$ cat src/rtl/planet_trail_buffer.sv
// Trail memory for one body: captures its position every SAMPLE_DIV frames into a DEPTH-entry ring
// and reports per pixel (one-clock latency) whether the beam is on a stored dot. Optional macro: TRAIL_FADE_EN (age output).
module planet_trail_buffer #(
    parameter int DEPTH      = 8,
    parameter int SAMPLE_DIV = 4,
    parameter int DOT_SHIFT  = 2,
    localparam int AW        = $clog2(DEPTH)
) (
    input  logic          clk,
    input  logic          reset,
    input  logic          frame_tick,
    input  logic          enable,
    input  logic          clear,
    input  logic [9:0]    pos_x,
    input  logic [9:0]    pos_y,
    input  logic [9:0]    pix_x,
    input  logic [9:0]    pix_y,
    input  logic          display_on,
    output logic          trail_hit,
    output logic [AW-1:0] trail_age,
    output logic [AW:0]   fill_count
);

    logic [DEPTH-1:0] ent_valid;
    logic [9:0]       ent_x [DEPTH];
    logic [9:0]       ent_y [DEPTH];
    logic [AW-1:0]    wr_ptr;
    logic [3:0]       div_cnt;
    logic [DEPTH-1:0] match;
    logic             any_match;
    logic             capture;
    logic             off_screen;

    assign capture    = frame_tick && enable && (div_cnt == 4'(SAMPLE_DIV - 1));
    // Negative positions still consume a slot so the dots keep even time spacing.
    assign off_screen = pos_x[9] || pos_y[9];

    always_ff @(posedge clk or posedge reset) begin
        if (reset) begin
            ent_valid  <= '0;
            wr_ptr     <= '0;
            div_cnt    <= '0;
            fill_count <= '0;
            for (int i = 0; i < DEPTH; i++) begin
                ent_x[i] <= '0;
                ent_y[i] <= '0;
            end
        end else if (clear) begin
            ent_valid  <= '0;
            wr_ptr     <= '0;
            div_cnt    <= '0;
            fill_count <= '0;
        end else if (frame_tick && enable) begin
            if (capture) begin
                div_cnt           <= '0;
                ent_valid[wr_ptr] <= !off_screen;
                ent_x[wr_ptr]     <= pos_x;
                ent_y[wr_ptr]     <= pos_y;
                wr_ptr            <= wr_ptr + 1'b1;
                if (fill_count != (AW+1)'(DEPTH))
                    fill_count <= fill_count + 1'b1;
            end else begin
                div_cnt <= div_cnt + 1'b1;
            end
        end
    end

    always_comb begin
        for (int i = 0; i < DEPTH; i++) begin
            match[i] = ent_valid[i]
                    && ((pix_x >> DOT_SHIFT) == (ent_x[i] >> DOT_SHIFT))
                    && ((pix_y >> DOT_SHIFT) == (ent_y[i] >> DOT_SHIFT));
        end
    end

    assign any_match = |match;

    always_ff @(posedge clk or posedge reset) begin
        if (reset)
            trail_hit <= 1'b0;
        else
            trail_hit <= display_on && any_match;
    end

`ifdef TRAIL_FADE_EN
    logic [AW-1:0] min_age;
    logic [AW-1:0] age_i;
    logic          found;

    // Age counts back from the most recent write slot, wrapping modulo DEPTH.
    always_comb begin
        min_age = '0;
        found   = 1'b0;
        age_i   = '0;
        for (int i = 0; i < DEPTH; i++) begin
            age_i = wr_ptr - AW'(1) - AW'(i);
            if (match[i] && (!found || age_i < min_age)) begin
                min_age = age_i;
                found   = 1'b1;
            end
        end
    end

    always_ff @(posedge clk or posedge reset) begin
        if (reset)
            trail_age <= '0;
        else
            trail_age <= (display_on && any_match) ? min_age : '0;
    end
`else
    assign trail_age = '0;
`endif

endmodule

$ cat config.mk
export PLATFORM = asap7
export DESIGN_NAME = planet_trail_buffer
export DESIGN_NICKNAME = d
export VERILOG_FILES = /design/src/rtl/planet_trail_buffer.sv
export SDC_FILE = /design/constraint.sdc
export NUM_CORES = 1
export LEC_CHECK = 0
export ABC_AREA = 1
export ABC_CLOCK_PERIOD_IN_PS = 1035
export BUFFER_PORTS_ARGS = -buffer_cell BUFx4_ASAP7_75t_R
export CORE_ASPECT_RATIO = 1.75
export CORE_MARGIN = 2
export CORE_UTILIZATION = 55
export CORNER = WC
export DETAILED_ROUTE_END_ITERATION = 16
export PLACE_DENSITY = 0.83
export SYNTH_ARGS = -nofsm -noshare
export SYNTH_HDL_FRONTEND = slang
export SYNTH_SLANG_ARGS = --single-unit
$ cat constraint.sdc
# times in ps, capacitances in fF
create_clock -name clk -period 1035 [get_ports clk]
set_input_delay 207 -clock clk [delete_from_list [all_inputs] [get_ports clk]]
set_output_delay 207 -clock clk [all_outputs]
set_load 0.5 [all_outputs]
== Word level (Yosys, flattened, before mapping) ==
Index checks and enable logic that the tools add are counted.
Word-level totals
  bits in registers: 180
  bits in latches: 0
  RAM bits: 0
  bits in read-only memories: 0
  bits of input ports: 46
  output and inout port bits: 8
  logic and storage cells: 98
  memories: 0
Operators by class
  $add $sub $neg: 3
  multiply operators: 0
  divide/modulo/power cells: 0
  magnitude comparators: 4
  equality and inequality tests: 18
  shift operators: 0
  muxes and demuxes: 20
  bitwise operators: 2
  reductions and logical operators: 30
Operators by type and width (count)
  $bwmux 80: 2
  $eq 8x8->1: 16
  $demux 10 s3: 1
  $mux 4: 7
  $mux 8: 3
  $logic_and 1x1->1: 21
  $mux 10: 1
  $mux 3: 3
  $add 4x1->4 const B: 2
  $bwmux 8: 1
  $reduce_or 8->1: 1
  $reduce_and 3->1: 2
  $reduce_bool 2->1: 3
  $eq 4x2->1 const B: 1
  $ge 4x4->1 const B: 1
  $lt 3x4->1 const B: 1
  $lt 4x1->1 const B: 1
  $ne 4x4->1 const B: 1
  $not 3->4: 1
  $add 3x1->3 const B: 1
  $demux 1 s3: 1
  $ge 3x1->1 const B: 1
  $reduce_and 2->1: 1
  $logic_not 1->1: 1
  other kinds (3): 3

== Longest topological paths before layout ==
Gate-level depths: netlist (run 1).
  word-level depth: 8
  depth in mapped cells: 10
  mapped depth without buffers: 9

== Worst setup path before layout (run 1) ==
OpenSTA, ideal clock, no wires.
  path kind: input to register
  from: input frame_tick
  to: register ent_x[37] (netlist name)
  library setup time: 34.1 ps
  arrival: 505.4 ps
  data required time: 1000.9 ps
  setup slack: 495.5 ps
  stages: 7
  path buffers: 1
  cell sequence: AND2x4 > AND3x4 > NAND2x2 > NOR2x2 > NAND2x2 > BUFx3 > OA21x2
On the way
  longest elaborated chain between the ends: 3
Ends and longest elaborated chain
  from (decl): line 11  | input logic frame_tick,
  $logic_and 1x1->1 (*): line 34, 53
  $logic_and 1x1->1: line 34  | assign capture = frame_tick && enable && (div_cnt == 4'(SAMPLE_DIV - 1));
  $reduce_and 3->1 (no line) (*)
  to (signal, indexed assignment): line 57  | ent_x[wr_ptr] <= pos_x;
  to (decl): line 25  | logic [9:0] ent_x [DEPTH];
Mark *: on every way between the ends. The rest lies on a longest branch, timed or not.
A chain may end at the register's enable or synchronous reset.

== Final worst setup path (run 1) ==
  from: input frame_tick
  to: register ent_x[6] (netlist name)
The elaborated chain is that of the path after synthesis.

==> metrics.md, run 1 <==
| Metric | Value |
|---|---|
| Power density cells | 1860 nW/um2 |
| Drt first pass iters | 4 |
| Slew Limit Fails | 0 |
| Drt wl/cell | 2.33 um |
| Synth top cells by count | NOR2x1 (166), DFFASRHQNx1 (148), NAND2x1 (129), AO21x1 (114), INVx1 (90) |
| Unrepaired setup endpoints after global routing | no |
| Area Overhead vs Synth | 13.5% |
| Non-Filler Instances | 1267 |
| Adder-Cell Fraction of Synth Area | 0% |
| Post-route clock period utilization | 61.2% |
| Maximum vdd drop | 0.929 mV |
| Synth cell types | 29 |
| Syn Inst Count | 943 |
| Critical path endpoint category | flop |
| # Post-CTS Setup Buffers | 0 |
| Async SR Flop Fraction | 100% |
| Yosys warning count | 1 |
| Arrival @ worst endpoint | about 720 ps |
| CTS H-tree lvls | 4 |
| CP peak stage delay | 148 ps |
| Crit Path Max Fanout | 27 |
| Worst-margin pin slew | 298 ps |
| Total CTS buffers | 17 |
| Post-synthesis register bit count | 148 |
| Core box area | 231 um2 |
| Setup TNS | 0 ps |
| Clock sinks | 148 |
| Routed vias | 8835 |
| Slew HR | 6.73% |
| DIE HEIGHT | ~24 um |
| Compound-gate portion of the synthesized area | 18.6% |
| WP depth | 8 |
| Starting Density | between 50% and 60% |
| Worst path bufs/invs | 2 |
| Slowest-stage cell, CP | NAND2x1 |
| Post-route cell area | 148 um2 |
| Simple-gate area share of the yosys netlist | a little over a quarter |
| GRT overflow | 0 |
| Clock Tree Buf Depth | 2 |
| Mapped Area | 130 um2 |
| Vias per cell | ~7 |
| CTS tree | done |
| Nets | approximately 1200 |
| Cell Rows | 74 |
| Fillers | roughly 1200 |
| DRC | 0 |
| Tmin final | between 600 and 700 ps |
| Routability Congestion | 0.607 |
| Vias in the first global route | between 7000 and 8000 |
| Die area | approximately 380 um2 |
| Top cell type's share of synthesized area | 43.1% |
| Clock Latency Late Sink | ~130 ps |
| Status | completed |
| Dpl cell area | 142 um2 |
| Clock Skew | approximately 9.3 ps |
| Max-cap viol count | 0 |
| Fraction of layout cells with a size suffix above 1 | between 10% and 20% |
| Hold path depth | 1 |
| Antenna cells | 0 |
| Worst EP required | 1125 ps |
| Pleak | 1480 nW |
| Chip width | 15.6 um |
| Critical path type | in2reg |
| Worst-path clk slew | around 23 ps |
| Synth area leaders | DFFASRHQNx1 (43%), NOR2x1 (11%), NAND2x1 (8.7%) |
| Final hold vios | 0 |
| Post_cts resized | 0 |
| Largest family of logic cells by synthesized area | simple AND/OR/NAND/NOR gates |
| Total wire length | 2.96 mm |
| Final ANT Viol Nets | 0 |
| Tot GR Track Use | 9.57% |
| Hold Buf Count CTS | 0 |
| Delay-heaviest family, CP | simple AND/OR/NAND/NOR gates |
| Final setup viols | 0 |
| Fmax | 1580 MHz |
| Detailed Route Iter0 Violations | 242 |
| HPWL Detailed | 2.11 mm |
| Largest net degree at the start of global routing | 93 |
| Placed insts | 1235 |
| Clock root buffer master | BUFx4 |
| Avg Inst Size Synth | 0.138 um2 |
| Sequential fraction of the synthesis area | 43.1% |
| Worst Hold Class | reg2reg |
| Count leader, synth | NOR2x1 |
| Worst reg2reg path depth | 7 |
| Cells along the critical path | BUFx4 -> AND2x4 -> AND3x4 -> NAND2x2 -> NOR2x2 -> NAND2x1 -> BUFx2 -> AO21x1 |
| Yosys top cell by area | DFFASRHQNx1 |
| Xor and xnor area share after synthesis | 5.18% |
| Port buffer count | 42 |
| # IOs | 54 |
| Startpoint types | input port |
| Post-synth top flop | DFFASRHQNx1 |
| First-pass GRT wire length | 4.45 mm |
area by class of cell:
cell class | count | area, um2 | share of cell area [%]
multi-input cells | 653 | 66.1 | 44.8
flip-flops and latches | 148 | 56.1 | 38.0
tie cells | 151 | 6.60 | 4.47
clock buffers | 29 | 5.70 | 3.86
repair buffers | 44 | 4.51 | 3.05
well taps | 148 | 4.32 | 2.92
inverters | 91 | 4.05 | 2.75
clock inverters | 3 | 0.219 | 0.148
per-layer routing:
metal	GRT usage (%)	vias up	wire length, um
M7	0	-	0
M6	0	0	0
M5	2.45	0	64
M4	2.37	52	334
M3	22.4	603	1700
M2	18.8	4977	859
M1	-	3203	-
stage by stage:
step | power [mW] | utilization, % | setup WS [ps] | hold WS, ps
final | 0.274 | 63.9 | 402 | 94.7
after CTS | 0.274 | 63.9 | 414 | 94.8
after floorplan | 0.129 | - | 121 | 89.1
after detailed placement | 0.136 | 61.4 | 287 | 94.9
after global placement | 0.136 | 61.4 | 291 | 94.2
after global routing | 0.280 | 63.9 | 398 | 97.5
flip-flops by register name, summed over array words and instances (netlist names):
signal      cells
ent_x          64
ent_y          64
ent_valid       8
div_cnt         4
fill_count      4
wr_ptr          3
trail_hit       1
cell usage in the layout (no fill, tap or decap), drive strengths merged, types with 14 or more instances in the layout:
cell	count
AND2	14
AND3	33
AO21	114
AOI22	16
BUF	73
DFFASRHQN	148
INV	94
NAND2	132
NOR2	169
OA21	33
OAI21	47
TIEHI	148
XOR2	30
worst paths after layout:
kind                             from  slack (ps)   endpoint
max in group asynchronous       reset         680  ent_x[64]
max reg2reg                div_cnt[0]         418   ent_x[6]
min in group asynchronous       reset         123  ent_x[29]
max                        frame_tick         402   ent_x[6]
min                         ent_y[29]          95  ent_y[29]
min reg2reg                 ent_y[29]          95  ent_y[29]
logic make-up after synthesis:
group           Yosys count
buf+inv                 140
compound gates          233
simple gates            378
flops                   148
xor+xnor                 42
other cells               2
power by group:
part / total (mW) / switching, mW / leakage [nW] / internal (mW)
logic: 0.0323 / 0.0210 / 972 / 0.0103
registers: 0.102 / 0.000961 / 388 / 0.101
clock network: 0.140 / 0.0501 / 120 / 0.0895
total: 0.274 / 0.0721 / 1480 / 0.200
Note: power is estimated with default switching activity, not from simulation.
==> run 2, diff against run 1 <==
--- a/config.mk
+++ b/config.mk
@@ -6,14 +6,14 @@
 export NUM_CORES = 1
 export LEC_CHECK = 0
 export ABC_AREA = 1
-export ABC_CLOCK_PERIOD_IN_PS = 1035
+export ABC_CLOCK_PERIOD_IN_PS = 510
 export BUFFER_PORTS_ARGS = -buffer_cell BUFx4_ASAP7_75t_R
 export CORE_ASPECT_RATIO = 1.75
 export CORE_MARGIN = 2
 export CORE_UTILIZATION = 55
 export CORNER = WC
 export DETAILED_ROUTE_END_ITERATION = 16
-export PLACE_DENSITY = 0.83
+export PLACE_DENSITY = 0.86
 export SYNTH_ARGS = -nofsm -noshare
 export SYNTH_HDL_FRONTEND = slang
 export SYNTH_SLANG_ARGS = --single-unit
==> constraint.sdc (replaced) <==
# times in ps, capacitances in fF
create_clock -name clk -period 510 [get_ports clk]
set_input_delay 102 -clock clk [delete_from_list [all_inputs] [get_ports clk]]
set_output_delay 102 -clock clk [all_outputs]
set_load 0.5 [all_outputs]
==> run 2 against run 1 <==
Net effect: non-clock buffer count increased by 19; routed wire length increased by 1.4%; utilization increased by 0.69 points; final area increased by 1.1%; register-to-register slack got worse by 380 ps; clock power grew 89%; sequential power up 100%; final cell count up 1.4%; setup slack worse by 360 ps; combinational power increased by 100%; sequential share of layout area down 0.41 points; hold slack got worse by 82 ps; critical path type is now reg2reg; critical endpoint is now ent_x[78]; largest cell class unchanged; largest power group unchanged.
==> metrics.md, run 2 (synthesized netlist as in run 1, its figures left out) <==
| Metric | Value |
|---|---|
| First-pass GRT wire length | 4.55 mm |
| Power density cells | 3590 nW/um2 |
| Net Sw Power | 0.148 mW |
| Tmin final | 469 ps |
| Clock sinks | 148 |
| Clock root buffer master | BUFx4 |
| Post_cts resized | 0 |
| Max-cap viol count | 0 |
| Delay-heaviest family, CP | simple AND/OR/NAND/NOR gates |
| Largest regs | ent_x: 64 flops, ent_y: 64 flops, ent_valid: 8 flops |
| Maximum vdd drop | between 1.5 and 2 mV |
| Crit Path Max Fanout | 11 |
| Cell Rows | 74 |
| Slowest-stage cell, CP | DFFASRHQNx1 |
| Slew HR | between 40% and 50% |
| Chip width | 15.6 um |
| Antenna cells | 0 |
| Port buffer count | 42 |
| Worst reg2reg path depth | 9 |
| Clk network pwr share | 49.2% |
| CTS tree | done |
| DIE HEIGHT | around 24 um |
| Post-route clock period utilization | 91.9% |
| Critical path type | reg2reg |
| Vias in the first global route | 8121 |
| Design internal power | 0.386 mW |
| Core box area | 231 um2 |
| Flop-to-flop setup slack | 41 ps |
| WHS Endpoint | trail_hit |
| Fin Hold WS | approximately 13 ps |
| Drt wl/cell | 2.33 um |
| Unrepaired setup endpoints after global routing | no |
| Startpoint types | flop |
| Final hold vios | 0 |
| Area Overhead vs Synth | 14.7% |
| Pleak | 1530 nW |
| Fmax | 2130 MHz |
| Fraction of layout cells with a size suffix above 1 | 17.3% |
| # Post-CTS Setup Buffers | 0 |
| Worst Hold Class | in2reg |
| Cells along the critical path | INVx1 -> AND3x4 -> NAND2x2 -> INVx3 -> NAND2x1 -> NOR2x2 -> BUFx3 -> NOR2x1 -> AO21x1 |
| Min-delay src | display_on |
| Routability Congestion | 0.617 |
| Commonest non-fill, non-tap cell in the layout | NOR2x1 |
| Sequential share of power | 38.5% |
| Pre-CTS setup slack | 11.7 ps |
| HPWL Detailed | 2.19 mm |
| Worst-path clk slew | 23 ps |
| Vias per cell | 7.06 |
| Hold path depth | 3 |
| CP peak stage delay | 95 ps |
| Combinational Power Share | 12.3% |
| Clock Skew | 8.71 ps |
| Total CTS buffers | 17 |
| Largest net degree at the start of global routing | 54 |
| Nets | 1171 |
| Worst flop-to-flop path startpoint | div_cnt[0] |
| Setup ws final | 41.2 ps |
| Arrival @ worst endpoint | 564 ps |
| Critical path endpoint category | flop |
| Final ANT Viol Nets | 0 |
| Detailed Route Iter0 Violations | 197 |
| Starting Density | 56.3% |
| Drt first pass iters | 4 |
| DRC | 0 |
| Total wire length | 3.00 mm |
| Worst path bufs/invs | 3 |
| Setup TNS | 0 ps |
| Tot GR Track Use | under 10% |
| Clock Latency Late Sink | 128 ps |
| Hold Buf Count CTS | 0 |
| CTS H-tree lvls | 4 |
| Status | completed |
| Die area | 380 um2 |
| Fillers | ~1200 |
| Worst-margin pin slew | 169 ps |
| Commonest cells after routing, fill and taps aside | NOR2x1 (166), DFFASRHQNx1 (148), TIEHIx1 (148), NAND2x1 (129), AO21x1 (114) |
| Worst EP required | 605 ps |
| Clock Tree Buf Depth | 2 |
| Routed vias | 9069 |
| Sw Ratio | 27.7% |
| R2r endpoint | ent_x[78] |
| # IOs | between 50 and 60 |
| Final setup viols | 0 |
| Slew Limit Fails | 0 |
| GRT overflow | 0 |
-- run 2: worst max-delay path by stage --
stage | startpoint | to | slack (ps) | depth (start not counted)
floorplan | reset | div_cnt[0] | 69 | 1
global placement | frame_tick | ent_x[72] | 17 | 10
detailed placement | frame_tick | ent_x[78] | 12 | 10
CTS | div_cnt[0] | ent_y[23] | 43 | 9
global route | div_cnt[0] | ent_y[23] | 27 | 9
finish | div_cnt[0] | ent_x[78] | 41 | 9
-- run 2: worst min-delay path, stage by stage --
cell     delay, ps
BUFx4           34
INVx1           15
AOI21x1         12
-- run 2: final cells by class --
| class | instances | area (um2) | share of cell area [%] |
|---|---|---|---|
| Timing Repair Buffer | 63 | 6.60 | 4.43 |
| Tie cell | 151 | 6.60 | 4.43 |
| Tap cell | 148 | 4.32 | 2.89 |
| Clock inverter | 5 | 0.394 | 0.264 |
| Multi-Input combinational cell | 653 | 66.1 | 44.3 |
| Sequential cell | 148 | 56.1 | 37.6 |
| Clock buffer | 26 | 4.99 | 3.34 |
| Inverter | 91 | 4.08 | 2.74 |
-- run 2: power groups by stage --
stage          logic (mW)  clock network, mW  registers (mW)
5_1_grt            0.0689              0.273           0.206
3_5_place_dp       0.0650                  0           0.211
3_3_place_gp       0.0644                  0           0.211
2_1_floorplan      0.0468                  0           0.212
4_1_cts            0.0653              0.263           0.206
6_report           0.0658              0.264           0.206
-- run 2: through the flow --
stage	power, mW	cell area, um2	util [%]	std cells
final	0.536	149	64.6	1285
after global routing	0.548	149	64.6	1285
after CTS	0.535	149	64.6	1284
after detailed placement	0.276	144	62.3	1253
after global placement	0.275	144	62.3	1253
after floorplan	0.259	137	-	1092
-- run 2: metal layers --
layer  GRT usage (%)  wire length, um
M3              23.1             1720
M2              18.2              832
M4              2.11              338
M6                 0                0
M5              3.06              110
M7                 0                0
